### src/rtl/ped_signal_ctrl.sv
// Pedestrian WALK/DONT_WALK controller for the NS and WE crosswalks, slaved to the traffic-light lamp codes.
// Latency: WALK lights the edge after the first green cycle; a button reaches req_* two edges after it is sampled.
// Backpressure: none; a request that misses a green (or is pressed mid-walk) is held for the next green onset.

module ped_chan #(
  parameter int WALK_CYCLES  = 6,
  parameter int FLASH_CYCLES = 6,
  parameter int FLASH_HALF   = 1
) (
  input  logic       clk,
  input  logic       rst,
  input  logic       btn,
  input  logic [2:0] led,
  input  logic       green,
  input  logic       illegal_any,
  input  logic       fault,
  output logic       walk,
  output logic       dontwalk,
  output logic       req,
  output logic [3:0] cnt,
  output logic       kill
);

  localparam int WW = (WALK_CYCLES > 1) ? $clog2(WALK_CYCLES) : 1;
  localparam int HW = (FLASH_HALF > 1) ? $clog2(FLASH_HALF) : 1;
  localparam logic [WW-1:0] WALK_LAST  = WW'(WALK_CYCLES - 1);
  localparam logic [HW-1:0] HALF_LAST  = HW'(FLASH_HALF - 1);
  localparam logic [3:0]    FLASH_LOAD = 4'(FLASH_CYCLES);

  localparam logic [1:0] S_IDLE  = 2'd0;
  localparam logic [1:0] S_WALK  = 2'd1;
  localparam logic [1:0] S_FLASH = 2'd2;
  localparam logic [1:0] S_DONE  = 2'd3;

  logic          btn_s1, btn_s2;
  logic [2:0]    led_prev;
  logic [1:0]    state;
  logic [WW-1:0] wtmr;
  logic [HW-1:0] htmr;
  logic [3:0]    cnt_r;
  logic          ph;
  logic          onset, stop, enter;

  // Green onset is a rising edge of the raw lamp code; any non-green or illegal code ends a walk.
  assign onset = green && (led_prev != 3'b001);
  assign stop  = !green || illegal_any;
  assign kill  = ((state == S_WALK) || (state == S_FLASH)) && stop && !fault;
  assign enter = (state == S_IDLE) && onset && req && !illegal_any && !fault;

  // Two-flop synchroniser for the asynchronous push-button.
  always_ff @(posedge clk or posedge rst) begin
    if (rst) begin
      btn_s1 <= 1'b0;
      btn_s2 <= 1'b0;
    end else begin
      btn_s1 <= btn;
      btn_s2 <= btn_s1;
    end
  end

  // Request latch: consumed on entry to WALK, a press landing on that same edge survives.
  always_ff @(posedge clk or posedge rst) begin
    if (rst) req <= 1'b0;
    else     req <= (req & ~enter) | btn_s2;
  end

  // Previous lamp code for green-onset detection.
  always_ff @(posedge clk or posedge rst) begin
    if (rst) led_prev <= 3'b100;
    else     led_prev <= led;
  end

  // Channel sequencer: IDLE -> WALK -> FLASH -> DONE, with abort back to IDLE on loss of green.
  always_ff @(posedge clk or posedge rst) begin
    if (rst) begin
      state <= S_IDLE;
      wtmr  <= '0;
      htmr  <= '0;
      cnt_r <= 4'd0;
      ph    <= 1'b0;
    end else if (fault) begin
      state <= S_IDLE;
    end else begin
      unique case (state)
        S_IDLE: begin
          if (enter) begin
            state <= S_WALK;
            wtmr  <= WALK_LAST;
          end
        end
        S_WALK: begin
          if (stop) begin
            state <= S_IDLE;
          end else if (wtmr == '0) begin
            state <= S_FLASH;
            cnt_r <= FLASH_LOAD;
            ph    <= 1'b1;
            htmr  <= HALF_LAST;
          end else begin
            wtmr <= wtmr - 1'b1;
          end
        end
        S_FLASH: begin
          if (stop) begin
            state <= S_IDLE;
          end else if (cnt_r == 4'd1) begin
            state <= S_DONE;
          end else begin
            cnt_r <= cnt_r - 4'd1;
            if (htmr == '0) begin
              ph   <= ~ph;
              htmr <= HALF_LAST;
            end else begin
              htmr <= htmr - 1'b1;
            end
          end
        end
        default: begin
          if (stop) state <= S_IDLE;
        end
      endcase
    end
  end

  // Lamp decode; a latched fault pins the crosswalk to DONT_WALK.
  always_comb begin
    walk     = 1'b0;
    dontwalk = 1'b1;
    cnt      = 4'd0;
    if (!fault) begin
      if (state == S_WALK) begin
        walk     = 1'b1;
        dontwalk = 1'b0;
      end else if (state == S_FLASH) begin
        dontwalk = ph;
        cnt      = cnt_r;
      end
    end
  end

endmodule

module ped_signal_ctrl #(
  parameter int WALK_CYCLES  = 6,
  parameter int FLASH_CYCLES = 6,
  parameter int FLASH_HALF   = 1
) (
  input  logic       clk,
  input  logic       rst,
  input  logic [2:0] led_ns,
  input  logic [2:0] led_we,
  input  logic       btn_ns,
  input  logic       btn_we,
  output logic       walk_ns,
  output logic       dontwalk_ns,
  output logic       walk_we,
  output logic       dontwalk_we,
  output logic       req_ns,
  output logic       req_we,
  output logic [3:0] cnt_ns,
  output logic [3:0] cnt_we,
  output logic       abort,
  output logic       fault
);

  logic both_green, illegal_any, green_ns, green_we, kill_ns, kill_we;

  function automatic logic legal_code(input logic [2:0] c);
    return (c == 3'b100) || (c == 3'b010) || (c == 3'b001);
  endfunction

  // Both greens at once is treated as illegal on both channels, which also keeps the walks exclusive.
  assign both_green  = (led_ns == 3'b001) && (led_we == 3'b001);
  assign illegal_any = !legal_code(led_ns) || !legal_code(led_we) || both_green;
  assign green_ns    = (led_ns == 3'b001) && !both_green;
  assign green_we    = (led_we == 3'b001) && !both_green;

  ped_chan #(.WALK_CYCLES(WALK_CYCLES), .FLASH_CYCLES(FLASH_CYCLES), .FLASH_HALF(FLASH_HALF)) u_ns (
    .clk(clk), .rst(rst), .btn(btn_ns), .led(led_ns), .green(green_ns),
    .illegal_any(illegal_any), .fault(fault),
    .walk(walk_ns), .dontwalk(dontwalk_ns), .req(req_ns), .cnt(cnt_ns), .kill(kill_ns)
  );

  ped_chan #(.WALK_CYCLES(WALK_CYCLES), .FLASH_CYCLES(FLASH_CYCLES), .FLASH_HALF(FLASH_HALF)) u_we (
    .clk(clk), .rst(rst), .btn(btn_we), .led(led_we), .green(green_we),
    .illegal_any(illegal_any), .fault(fault),
    .walk(walk_we), .dontwalk(dontwalk_we), .req(req_we), .cnt(cnt_we), .kill(kill_we)
  );

  // Sticky fault on any illegal lamp code; single abort pulse even if both channels are cut short.
  always_ff @(posedge clk or posedge rst) begin
    if (rst) begin
      fault <= 1'b0;
      abort <= 1'b0;
    end else begin
      fault <= fault | illegal_any;
      abort <= kill_ns | kill_we;
    end
  end

endmodule

### config.mk
export PLATFORM = ihp-sg13g2
export DESIGN_NAME = ped_signal_ctrl
export DESIGN_NICKNAME = d
export VERILOG_FILES = /design/src/rtl/ped_signal_ctrl.sv
export SDC_FILE = /design/constraint.sdc
export NUM_CORES = 1
export LEC_CHECK = 0
export BUFFER_PORTS_ARGS = -buffer_cell sg13g2_buf_2
export CORE_MARGIN = 35
export CORE_UTILIZATION = 60
export DETAILED_ROUTE_END_ITERATION = 10
export GPL_ROUTABILITY_DRIVEN = 0
export PLACE_DENSITY_LB_ADDON = 0.12
export REMOVE_ABC_BUFFERS = 1
export SLEW_MARGIN = 20
export SYNTH_ARGS = -nofsm -noshare
export SYNTH_HDL_FRONTEND = slang
export SYNTH_HIERARCHICAL = 1
export SYNTH_SLANG_ARGS = --single-unit
### constraint.sdc
create_clock -name clk -period 1.5 [get_ports clk]
set_input_delay 0.15 -clock clk [delete_from_list [all_inputs] [get_ports clk]]
set_output_delay 0.15 -clock clk [all_outputs]
set_load 0.05 [all_outputs]
Word level (Yosys, flattened, before mapping)
Index checks and enable logic that the tools add are counted.
W data, S select, Z words.
{"block": "word_totals", "rom_bits": 0, "inputBits": 10, "reg_bits": 36, "ramBits": 0, "memories": 0, "latchBits": 0}
{"block": "op_classes", "n_reduce_logical": 52, "n_mux": 74, "eq_ne": 34, "n_shift": 0, "multipliers": 0, "magnitude_cmp": 0, "add_sub_neg": 6, "bitwise_logic": 11, "div_mod_pow": 0}
{"cell": "$mux W4", "count": 14}
{"cell": "$mux W1", "count": 30}
{"cell": "$mux W2", "count": 14}
{"cell": "$ne A2 B2 Y1 const B", "count": 12}
{"cell": "$mux W3", "count": 6}
{"cell": "$logic_and A1 B1 Y1", "count": 17}
{"cell": "$pmux W4 S2", "count": 2}
{"cell": "$reduce_and A7 Y1", "count": 2}
{"cell": "$pmux W2 S3", "count": 2}
{"cell": "$pmux W3 S2", "count": 2}
{"cell": "$reduce_and A6 Y1", "count": 2}
{"cell": "$logic_or A1 B1 Y1", "count": 10}
{"cell": "$reduce_and A5 Y1", "count": 2}
{"cell": "$reduce_bool A5 Y1", "count": 2}
{"cell": "$eq A4 B1 Y1 const B", "count": 2}
{"cell": "$ne A4 B2 Y1 const B", "count": 2}
{"cell": "$ne A4 B3 Y1 const B", "count": 2}
{"cell": "$pmux W1 S2", "count": 4}
{"cell": "$reduce_and A4 Y1", "count": 2}
{"cell": "$reduce_bool A2 Y1", "count": 4}
{"cell": "$sub A4 B1 Y4 const B", "count": 2}
{"cell": "$logic_not A1 Y1", "count": 7}
{"cell": "$eq A3 B1 Y1 const B", "count": 2}
{"cell": "$eq A3 B2 Y1 const B", "count": 2}
{"cell": "other kinds (13)", "count": 31}

Logic depth before layout (Yosys ltp)
Gate-level depths: netlist of the first run.
{"block": "logic_depth", "depth_word": 12, "ltp_mapped": 7, "depth_no_buf": 7}

By module
The synthesis of the first run kept the hierarchy.
{"mod": "ped_chan at u_ns", "area_per_inst_um2": 1473.2, "seq_area_each_um2": 783.8, "cells_each": 90, "n_inst": 1}
{"mod": "ped_chan at u_we", "area_per_inst_um2": 1471.4, "seq_area_each_um2": 783.8, "cells_each": 89, "n_inst": 1}
{"mod": "ped_signal_ctrl", "area_per_inst_um2": 277.6, "seq_area_each_um2": 98.0, "cells_each": 19, "n_inst": 1}

Least setup slack after synthesis of the first run
No wires, ideal clock.
{"block": "synth_timing", "kind": "register to output", "startpoint": "register fault", "endpoint": "output port dontwalk_we", "required_time_ns": 1.350, "stages_incl_launch_ff": 4, "t_arrival_ns": 1.202, "path_buffers": 0, "path_slack_ns": 0.148, "cell_sequence": "dfrbpq_1 > or2_2 > nor2_1 > a21oi_1"}
{"block": "synth_via", "elab_chain_cells": 1}
{"item": "start, declared", "line": "163", "text": "output logic fault"}
{"item": "start signal, assigned", "line": "196", "text": "fault <= fault | illegal_any;"}
{"item": "$mux W1", "line": "130", "text": "if (!fault) begin"}
{"item": "end, declared", "line": "157", "text": "output logic dontwalk_we,"}
Every way passes these cells.

Worst setup path in the final report of the first run
{"block": "layout_timing", "startpoint": "register u_we.state[1]", "endpoint": "output port cnt_we[3]"}
{"block": "layout_via", "elab_chain_cells": 4, "elab_cells_between_ends": 5}
{"item": "start, declared", "line": "37", "text": "logic [1:0] state;"}
{"item": "start signal, assigned", "line": "76", "text": "state <= S_IDLE;"}
{"item": "start signal, assigned", "line": "82", "text": "state <= S_IDLE;"}
{"item": "start signal, assigned", "line": "87", "text": "state <= S_WALK;"}
{"item": "$eq A2 B2 Y1", "line": "134", "text": "end else if (state == S_FLASH) begin"}
{"item": "$mux W4", "line": "134"}
{"item": "$mux W4 *", "line": "131", "text": "if (state == S_WALK) begin"}
{"item": "$mux W4 *", "line": "130"}
{"item": "end, declared", "line": "161", "text": "output logic [3:0] cnt_we,"}
Every way passes the cells marked *; elsewhere a longest branch is shown, timed or not.

==> impl_metrics.json, run 1 <==
{
  "status": "finished clean",
  "routedWlPerCell_um": 23.9,
  "drt_pre_antenna_iters": 4,
  "max_freq_mhz": 757,
  "slew_headroom": 0.906,
  "coreArea_sq_um": 4960,
  "arrival_ns": 1.17,
  "worstPathCellList": "nor2b_2 > nor2b_2 > and2_1 > buf_2",
  "grt-busiest-layer": "Metal2",
  "totalPowerFinal_mw": 1.68,
  "gr-total-overflow": 0,
  "antenna_found_initial": 0,
  "clk_latency_ns": 0.22,
  "path_common_cell": "nor2b_2",
  "maxSlewViolCount": 0,
  "drt_iter0_markers": 110,
  "rsz0062_at_grt": "no",
  "finalClockSkew_ns": 0.00395,
  "irDropWorstVdd_mv": 5.85,
  "final_cell_mix": "dfrbpq_1 (34), buf_2 (25), inv_1 (24)",
  "numClockSinks": 34,
  "htree_levels": 3,
  "die_h_um": 143,
  "start_kind": "flip-flop",
  "setup_viol": 0,
  "numCtsBuffers": 9,
  "final_nets": 251,
  "clockBufferDepth": 2,
  "period_share": 0.881,
  "io_buffers": 25,
  "grt_usage": 0.0387,
  "multi_input_area_sq_um": 1430,
  "path_class": "flip-flop to output pin",
  "ant_nets": 0,
  "synth_warnings": 5,
  "cts_tree": "built",
  "post-route-drc-count": 0,
  "synth.area.top_cells": "dfrbpq_1 (52%), o21ai_1 (5.1%), nor2_1 (4.3%), a21oi_1 (3.7%), a21o_1 (3.5%)",
  "drive_gt1_frac": 0.176,
  "fin_crit_ns": 1.32,
  "nWellTaps": 0,
  "grt_use_metal3": 0.0677,
  "cp-end-kind": "output pin",
  "powerDensity_nw_per_um2": 460,
  "yosys.cell_types.count": 30,
  "ios": 26,
  "cts_resized": 0,
  "final-hold-violation-count": 0,
  "via_per_inst": 6.23,
  "cts_root_buf": "buf_4",
  "grt_max_degree": 9,
  "vias": 1527,
  "rows": 18,
  "maxCapViolations": 0,
  "slowest_stage": "dfrbpq_1",
  "dieWidth_um": 143,
  "tightestPinTransition_ns": 0.236,
  "crit_required_ns": 1.35,
  "grt_pass1_vias": 1474,
  "max_stage_delay_ns": 0.26,
  "timing.critical_path.fanout_max": 8,
  "initial_core_util": 0.649,
  "crit_family": "simple AND/OR/NAND/NOR gates",
  "cts.clk_slew.worst_paths_ns": 0.04,
  "synth_seq_cells": 34,
  "critPathBufInv": 1,
  "grtUsagemetal4": 0,
  "fanout_violations": 0,
  "regArea_sq_um": 1670,
  "syn_inst": 198,
  "syn-cell-area_sq_um": 3220,
  "routed_wl_um": 5860,
  "fillers": 242,
  "hp-class": "input port to flip-flop",
  "syn_area_per_cell_sq_um": 16.3,
  "synth_top_area_cell": "dfrbpq_1",
  "dieArea_sq_um": 20500,
  "yosysTopAreaCellShare": 0.517,
  "final_common_cell": "dfrbpq_1",
  "use_metal2": 0.0894,
  "hpwl_um": 4590,
  "leakagePower_nw": 97.5,
  "antennaDiodeCount": 0,
  "ys_seq_area_frac": 0.517,
  "fin_util": 0.736,
  "setup-tns-final_ns": 0,
  "grt_first_pass_wirelength_um": 8910,
  "area_delta_synth_final_pct": 13.4
}
## path summary, 6_finish.rpt
path | from | to | slack, ns | cells after the start
hold reg to reg | u_we/btn_s1 | u_we/btn_s2 | 0.20 | 0
min in group asynchronous | rst | abort | 0.17 | 2
setup / recovery | u_we/state[1] | cnt_we[3] | 0.18 | 4
setup reg to reg | u_we/state[1] | u_we/cnt_r[2] | 0.40 | 4
max in group asynchronous | rst | u_ns/cnt_r[3] | 0.94 | 3
hold / removal | btn_we | u_we/btn_s1 | 0.03 | 1
## cells by family after synthesis
group | after synthesis | synth area share
AO/OA/AOI/OAI | 48 | 0.154
XOR/XNOR | 3 | 0.0135
AND/OR/NAND/NOR | 92 | 0.269
buffers and inverters | 20 | 0.0405
flip-flops | 34 | 0.517
multiplexers | 1 | 0.00563
## cell usage after synthesis
| library cell | number |
|---|---|
| dfrbpq_1 | 34 |
| nor2_1 | 19 |
| inv_1 | 18 |
| o21ai_1 | 18 |
| a21oi_1 | 13 |
| and2_1 | 11 |
| nand2b_1 | 11 |
| a21o_1 | 9 |
| nor3_1 | 9 |
| nand2_1 | 7 |
| nand3_1 | 5 |
| nand4_1 | 5 |
| nor2b_2 | 5 |
| or2_1 | 5 |
| a221oi_1 | 4 |
| a22oi_1 | 4 |
| nand3b_1 | 4 |
| or3_1 | 3 |
| nor2b_1 | 2 |
| xnor2_1 | 2 |
| and3_1 | 1 |
| and4_1 | 1 |
| buf_2 | 1 |
| buf_8 | 1 |
| mux2_1 | 1 |
| nand2_2 | 1 |
| nor2_2 | 1 |
| nor4_2 | 1 |
| or2_2 | 1 |
| xor2_1 | 1 |
## flip-flops by register name (all words and copies together) (netlist names)
signal / count
u_ns/cnt_r: 4
u_we/cnt_r: 4
u_ns/led_prev: 3
u_ns/wtmr: 3
u_we/led_prev: 3
u_we/wtmr: 3
u_ns/state: 2
u_we/state: 2
abort: 1
fault: 1
u_ns/btn_s1: 1
u_ns/btn_s2: 1
u_ns/ph: 1
u_ns/req: 1
u_we/btn_s1: 1
u_we/btn_s2: 1
u_we/ph: 1
u_we/req: 1
## where the power goes
| group | internal (mW) | total [mW] | switching, mW |
|---|---|---|---|
| registers | 1.18 | 1.19 | 0.00261 |
| clock network | 0.232 | 0.447 | 0.215 |
| logic | 0.0198 | 0.0472 | 0.0274 |
## timing repair
| action | 4_1_cts | 5_1_grt |
|---|---|---|
| setup endpoints to repair | 0 | 0 |
| hold buffers | 0 | 1 |
| endpoints found under the hold margin | 0 | 1 |
| setup buffers | 0 | 0 |
## metal layers
| layer | up-vias | routed length [um] | part of all wire |
|---|---|---|---|
| Metal3 | 45 | 2840 | 0.48 |
| Metal4 | 2 | 112 | 0.019 |
| Metal5 | - | 2 | 0.00034 |
| Metal1 | 796 | - | - |
| Metal2 | 684 | 2920 | 0.50 |
## per-stage QoR
stage	instances	area, sq um	hold WS (ns)	worst slack [ns]
finish	245	3650	0.0260	0.178
global route	245	3650	0.00576	0.0951
CTS	244	3640	0.00955	0.168
detailed placement	229	3470	0.189	0.166
global placement	229	3470	0.184	0.204
floorplan	196	3190	0.182	0.0667
## final cells by class
class | count | area share
Multi-Input combinational cell | 144 | 0.390
Sequential cell | 34 | 0.456
Clock buffer | 9 | 0.0357
Inverter | 18 | 0.0268
Clock inverter | 6 | 0.00894
Timing Repair Buffer | 34 | 0.0824
(Power assumes the default switching activity.)
==> run 2, diff against run 1 <==
==> constraint.sdc (replaced) <==
create_clock -name clk -period 1.5 [get_ports clk]
set_input_delay 0 -clock clk [delete_from_list [all_inputs] [get_ports clk]]
set_output_delay 0 -clock clk [all_outputs]
set_load 0.05 [all_outputs]
==> impl_metrics.json, run 2 (synthesis gave the netlist of run 1 again) <==
{
  "status": "finished clean",
  "irDropWorstVdd_mv": 3.36,
  "routed_wl_um": 6310,
  "crit_required_ns": 1.61,
  "numClockSinks": 34,
  "final_common_cell": "dfrbpq_1",
  "antenna_found_initial": 0,
  "gr-total-overflow": 0,
  "reg2reg_to": "u_we/cnt_r[2]",
  "regArea_sq_um": 1670,
  "max_freq_mhz": 710,
  "initial_core_util": 0.649,
  "finalClockSkew_ns": 0.00356,
  "post-route-drc-count": 0,
  "dp_slack_ns": 0.280,
  "die_h_um": 143,
  "maxCapViolations": 0,
  "worstPathCellList": "dlygate4sd3_1 > buf_2 > nand2b_1 > nor4_2 > nor2_1 > nor2b_2 > nand4_1 > a221oi_1 > a21o_1",
  "grt_first_pass_wirelength_um": 9660,
  "routedWlPerCell_um": 25.0,
  "fin_crit_ns": 1.41,
  "leakagePower_nw": 94.0,
  "cp-end-kind": "flip-flop",
  "hp-class": "input port to async pin",
  "top_regs": "u_ns/cnt_r x4, u_we/cnt_r x4",
  "vias": 1580,
  "grt_max_degree": 9,
  "tightestPinTransition_ns": 0.242,
  "r2r_slack_ns": 0.41,
  "critPathBufInv": 2,
  "drt_iter0_markers": 154,
  "r2r_cells": 4,
  "setup-tns-final_ns": 0,
  "arrival_ns": 1.52,
  "clockBufferDepth": 2,
  "cts.clk_slew.worst_paths_ns": 0.04,
  "maxSlewViolCount": 0,
  "setup_viol": 0,
  "final_cell_mix": "dfrbpq_1 (34), buf_2 (25), inv_1 (24)",
  "powerDensity_nw_per_um2": 448,
  "grt_pass1_vias": 1539,
  "ios": 26,
  "antennaDiodeCount": 0,
  "slowest_stage": "dlygate4sd3_1",
  "dieWidth_um": 143,
  "timing.hold.ws_ns": 0.0201,
  "rows": 18,
  "wl_metal3_um": 2770,
  "rsz0062_at_grt": "no",
  "io_buffers": 25,
  "period_share": 0.939,
  "grt_usage": 0.0425,
  "slew_headroom": 0.903,
  "clk_latency_ns": 0.22,
  "path_class": "input port to flip-flop",
  "htree_levels": 3,
  "max_stage_delay_ns": 0.36,
  "postCtsSetupBuffers": 0,
  "wl_metal4_um": 171,
  "numCtsBuffers": 9,
  "metal2_length_um": 3370,
  "hpwl_um": 4800,
  "drive_gt1_frac": 0.171,
  "dieArea_sq_um": 20500,
  "final-hold-violation-count": 0,
  "drt_pre_antenna_iters": 4,
  "cts_root_buf": "buf_4",
  "ant_nets": 0,
  "final_nets": 258,
  "start_kind": "input port",
  "reg2reg_from": "u_we/state[1]",
  "fillers": 232,
  "timing.critical_path.fanout_max": 8,
  "cts_tree": "built",
  "area_delta_synth_final_pct": 16.9,
  "nWellTaps": 0,
  "crit_family": "simple AND/OR/NAND/NOR gates",
  "via_per_inst": 6.27,
  "multi_input_area_sq_um": 1430,
  "coreArea_sq_um": 4960,
  "setup_ws_ns": 0.0909,
  "fanout_violations": 0
}
## run 2: power breakdown
part / switching [mW] / total, mW / internal [mW]
combinational: 0.0303 / 0.0599 / 0.0295
sequential: 0.00273 / 1.19 / 1.18
clock: 0.213 / 0.445 / 0.231
## run 2: layer usage
metal | track usage | vias to the layer above | share of wire
Metal5 | 0 | - | 0
Metal4 | 0 | 0 | 0.027
Metal3 | 0.0672 | 40 | 0.44
Metal2 | 0.107 | 730 | 0.53
Metal1 | - | 810 | -
## run 2: cell type report
class | instances | area share
sequential | 34 | 0.442
multi-input combinational | 144 | 0.378
timing repair buffer | 41 | 0.110
clock buffer | 9 | 0.0347
inverter | 18 | 0.0260
clock inverter | 6 | 0.00867
## run 2: worst max-delay path by stage
stage	from	endpoint	slack (ns)	cells past startpoint
finish	led_we[2]	u_ns/wtmr[1]	0.09	9
global route	led_we[2]	u_ns/wtmr[1]	0.007	9
CTS	led_we[2]	u_ns/wtmr[1]	0.13	9
detailed placement	led_we[2]	u_ns/wtmr[1]	0.28	8
global placement	led_ns[1]	u_ns/wtmr[1]	0.36	8
floorplan	fault	dontwalk_we	0.22	3
## run 2: repair_timing
action / CTS / global route
hold endpoints to repair: 8 / 0
resized for setup: 0 / 0
hold buffers: 8 / 0
## run 2: metrics by stage
stage | area, sq um | cells | util | total power [mW]
after floorplan | 3190 | 196 | - | 1.22
after global placement | 3470 | 229 | 0.700 | 1.24
after detailed placement | 3470 | 229 | 0.700 | 1.25
after CTS | 3770 | 252 | 0.759 | 1.70
after global routing | 3770 | 252 | 0.759 | 1.75
final | 3770 | 252 | 0.759 | 1.69
==> run 3, diff against run 2 <==
--- a/config.mk
+++ b/config.mk
@@ -6,13 +6,14 @@
 export NUM_CORES = 1
 export LEC_CHECK = 0
 export BUFFER_PORTS_ARGS = -buffer_cell sg13g2_buf_2
+export CELL_PAD_IN_SITES_DETAIL_PLACEMENT = 0
+export CELL_PAD_IN_SITES_GLOBAL_PLACEMENT = 1
 export CORE_MARGIN = 35
-export CORE_UTILIZATION = 60
+export CORE_UTILIZATION = 49
 export DETAILED_ROUTE_END_ITERATION = 10
 export GPL_ROUTABILITY_DRIVEN = 0
-export PLACE_DENSITY_LB_ADDON = 0.12
+export PLACE_DENSITY_LB_ADDON = 0.1
 export REMOVE_ABC_BUFFERS = 1
-export SLEW_MARGIN = 20
 export SYNTH_ARGS = -nofsm -noshare
 export SYNTH_HDL_FRONTEND = slang
 export SYNTH_HIERARCHICAL = 1
==> impl_metrics.json, run 3 (synthesis gave the netlist of run 1 again) <==
{
  "status": "finished clean",
  "slowest_stage": "dlygate4sd3_1",
  "use_metal2": 0.0834,
  "postCtsSetupBuffers": 0,
  "leakagePower_nw": 166,
  "routedWlPerCell_um": 23.2,
  "intPower_mw": 1.44,
  "tightestPinTransition_ns": 0.217,
  "ctsHoldBuffers": 8,
  "htree_levels": 3,
  "p_sw_mw": 0.251,
  "dieArea_sq_um": 22800,
  "routed_wl_um": 5840,
  "die_h_um": 151,
  "drt_iter0_markers": 127,
  "final-hold-violation-count": 0,
  "rsz0062_at_grt": "no",
  "max_freq_mhz": 742,
  "fanout_violations": 0,
  "critPathBufInv": 2,
  "slew_headroom": 0.913,
  "final_nets": 258,
  "arrival_ns": 1.46,
  "drt_pre_antenna_iters": 4,
  "start_kind": "input port",
  "grt_max_degree": 9,
  "area_delta_synth_final_pct": 17.0,
  "antennaDiodeCount": 0,
  "antenna_found_initial": 0,
  "period_share": 0.898,
  "irDropWorstVdd_mv": 3.55,
  "grt_usage": 0.0360,
  "crit_required_ns": 1.61,
  "maxCapViolations": 0,
  "ios": 26,
  "powerDensity_nw_per_um2": 449,
  "grt-busiest-layer": "Metal2",
  "coreArea_sq_um": 6100,
  "gr-total-overflow": 0,
  "grt_use_metal3": 0.0626,
  "p_seq_frac": 0.699,
  "final_common_cell": "dfrbpq_1",
  "via_per_inst": 5.91,
  "hpwl_um": 4430,
  "path_class": "input port to flip-flop",
  "fin_cells": 252,
  "nWellTaps": 0,
  "hp-class": "input port to async pin",
  "dieWidth_um": 151,
  "fin_crit_ns": 1.35,
  "numClockSinks": 34,
  "crit_family": "simple AND/OR/NAND/NOR gates",
  "p_clk_frac": 0.267,
  "clk_latency_ns": 0.22,
  "post-route-drc-count": 0,
  "switching_share": 0.148,
  "vias": 1490,
  "grtUsagemetal4": 0,
  "setup-tns-final_ns": 0,
  "ant_nets": 0,
  "grt_pass1_vias": 1523,
  "cts_resized": 0,
  "rows": 20,
  "max_stage_delay_ns": 0.36,
  "cts_root_buf": "buf_4",
  "power_frac_comb": 0.034,
  "cp-end-kind": "flip-flop",
  "final_cell_mix": "dfrbpq_1 (34), buf_2 (26), inv_1 (24)",
  "top_regs": "u_ns/cnt_r x4, u_we/cnt_r x4",
  "cts_tree": "built",
  "timing.critical_path.fanout_max": 8,
  "numCtsBuffers": 9,
  "finalClockSkew_ns": 0.00649,
  "maxSlewViolCount": 0,
  "worstPathCellList": "dlygate4sd3_1 > buf_2 > o21ai_1 > and4_1 > nor2_1 > nor2b_2 > nand4_1 > a221oi_1 > a21o_1",
  "dpl.cell_count": 229,
  "clockBufferDepth": 2,
  "io_buffers": 25,
  "setup_viol": 0,
  "grt_first_pass_wirelength_um": 9110,
  "initial_core_util": 0.529,
  "drive_gt1_frac": 0.175,
  "cts.clk_slew.worst_paths_ns": 0.04,
  "fillers": 320
}
## run 3: through the flow
step                      instance area, sq um  setup slack (ns)  hold slack, ns  power [mW]  utilization
after detailed placement                  3480             0.317          0.0932        1.24        0.570
after floorplan                           3190             0.217          0.0322        1.22            -
after CTS                                 3770             0.178          0.0227        1.71        0.618
after global placement                    3480             0.354          0.0928        1.24        0.570
after global routing                      3770            0.0516          0.0228        1.74        0.618
final                                     3770             0.153          0.0237        1.69        0.618
## run 3: layout make-up
class,count,area (sq um),share of cell area
Sequential cell,34,1670,0.442
Multi-Input combinational cell,144,1430,0.378
Timing Repair Buffer,41,417,0.111
Clock buffer,9,131,0.0346
Inverter,18,98.0,0.0260
Clock inverter,6,32.7,0.00866
## run 3: path summary, 6_finish.rpt
| path | depth (start not counted) | slack [ns] | end | start |
|---|---|---|---|---|
| max in group asynchronous | 3 | 1.05 | u_ns/led_prev[0] | rst |
| hold / removal | 2 | 0.02 | abort | rst |
| setup / recovery | 9 | 0.15 | u_ns/wtmr[1] | led_ns[1] |
| min in group clk | 0 | 0.20 | u_we/btn_s2 | u_we/btn_s1 |
| setup reg to reg | 4 | 0.44 | u_we/cnt_r[2] | u_we/state[1] |
| hold reg to reg | 0 | 0.20 | u_we/btn_s2 | u_we/btn_s1 |
## run 3: power by group through the flow
| stage | Sequential [mW] | Combinational (mW) | Clock, mW |
|---|---|---|---|
| 3_3_place_gp | 1.20 | 0.0447 | 0 |
| 3_5_place_dp | 1.20 | 0.0455 | 0 |
| 2_1_floorplan | 1.20 | 0.0254 | 0 |
| 4_1_cts | 1.19 | 0.0583 | 0.464 |
| 6_report | 1.19 | 0.0578 | 0.452 |
| 5_1_grt | 1.18 | 0.0634 | 0.496 |
## run 3: layer usage
layer	vias up	wire length, um
Metal5	-	0
Metal4	0	87
Metal3	18	2920
Metal2	663	2830
Metal1	809	-
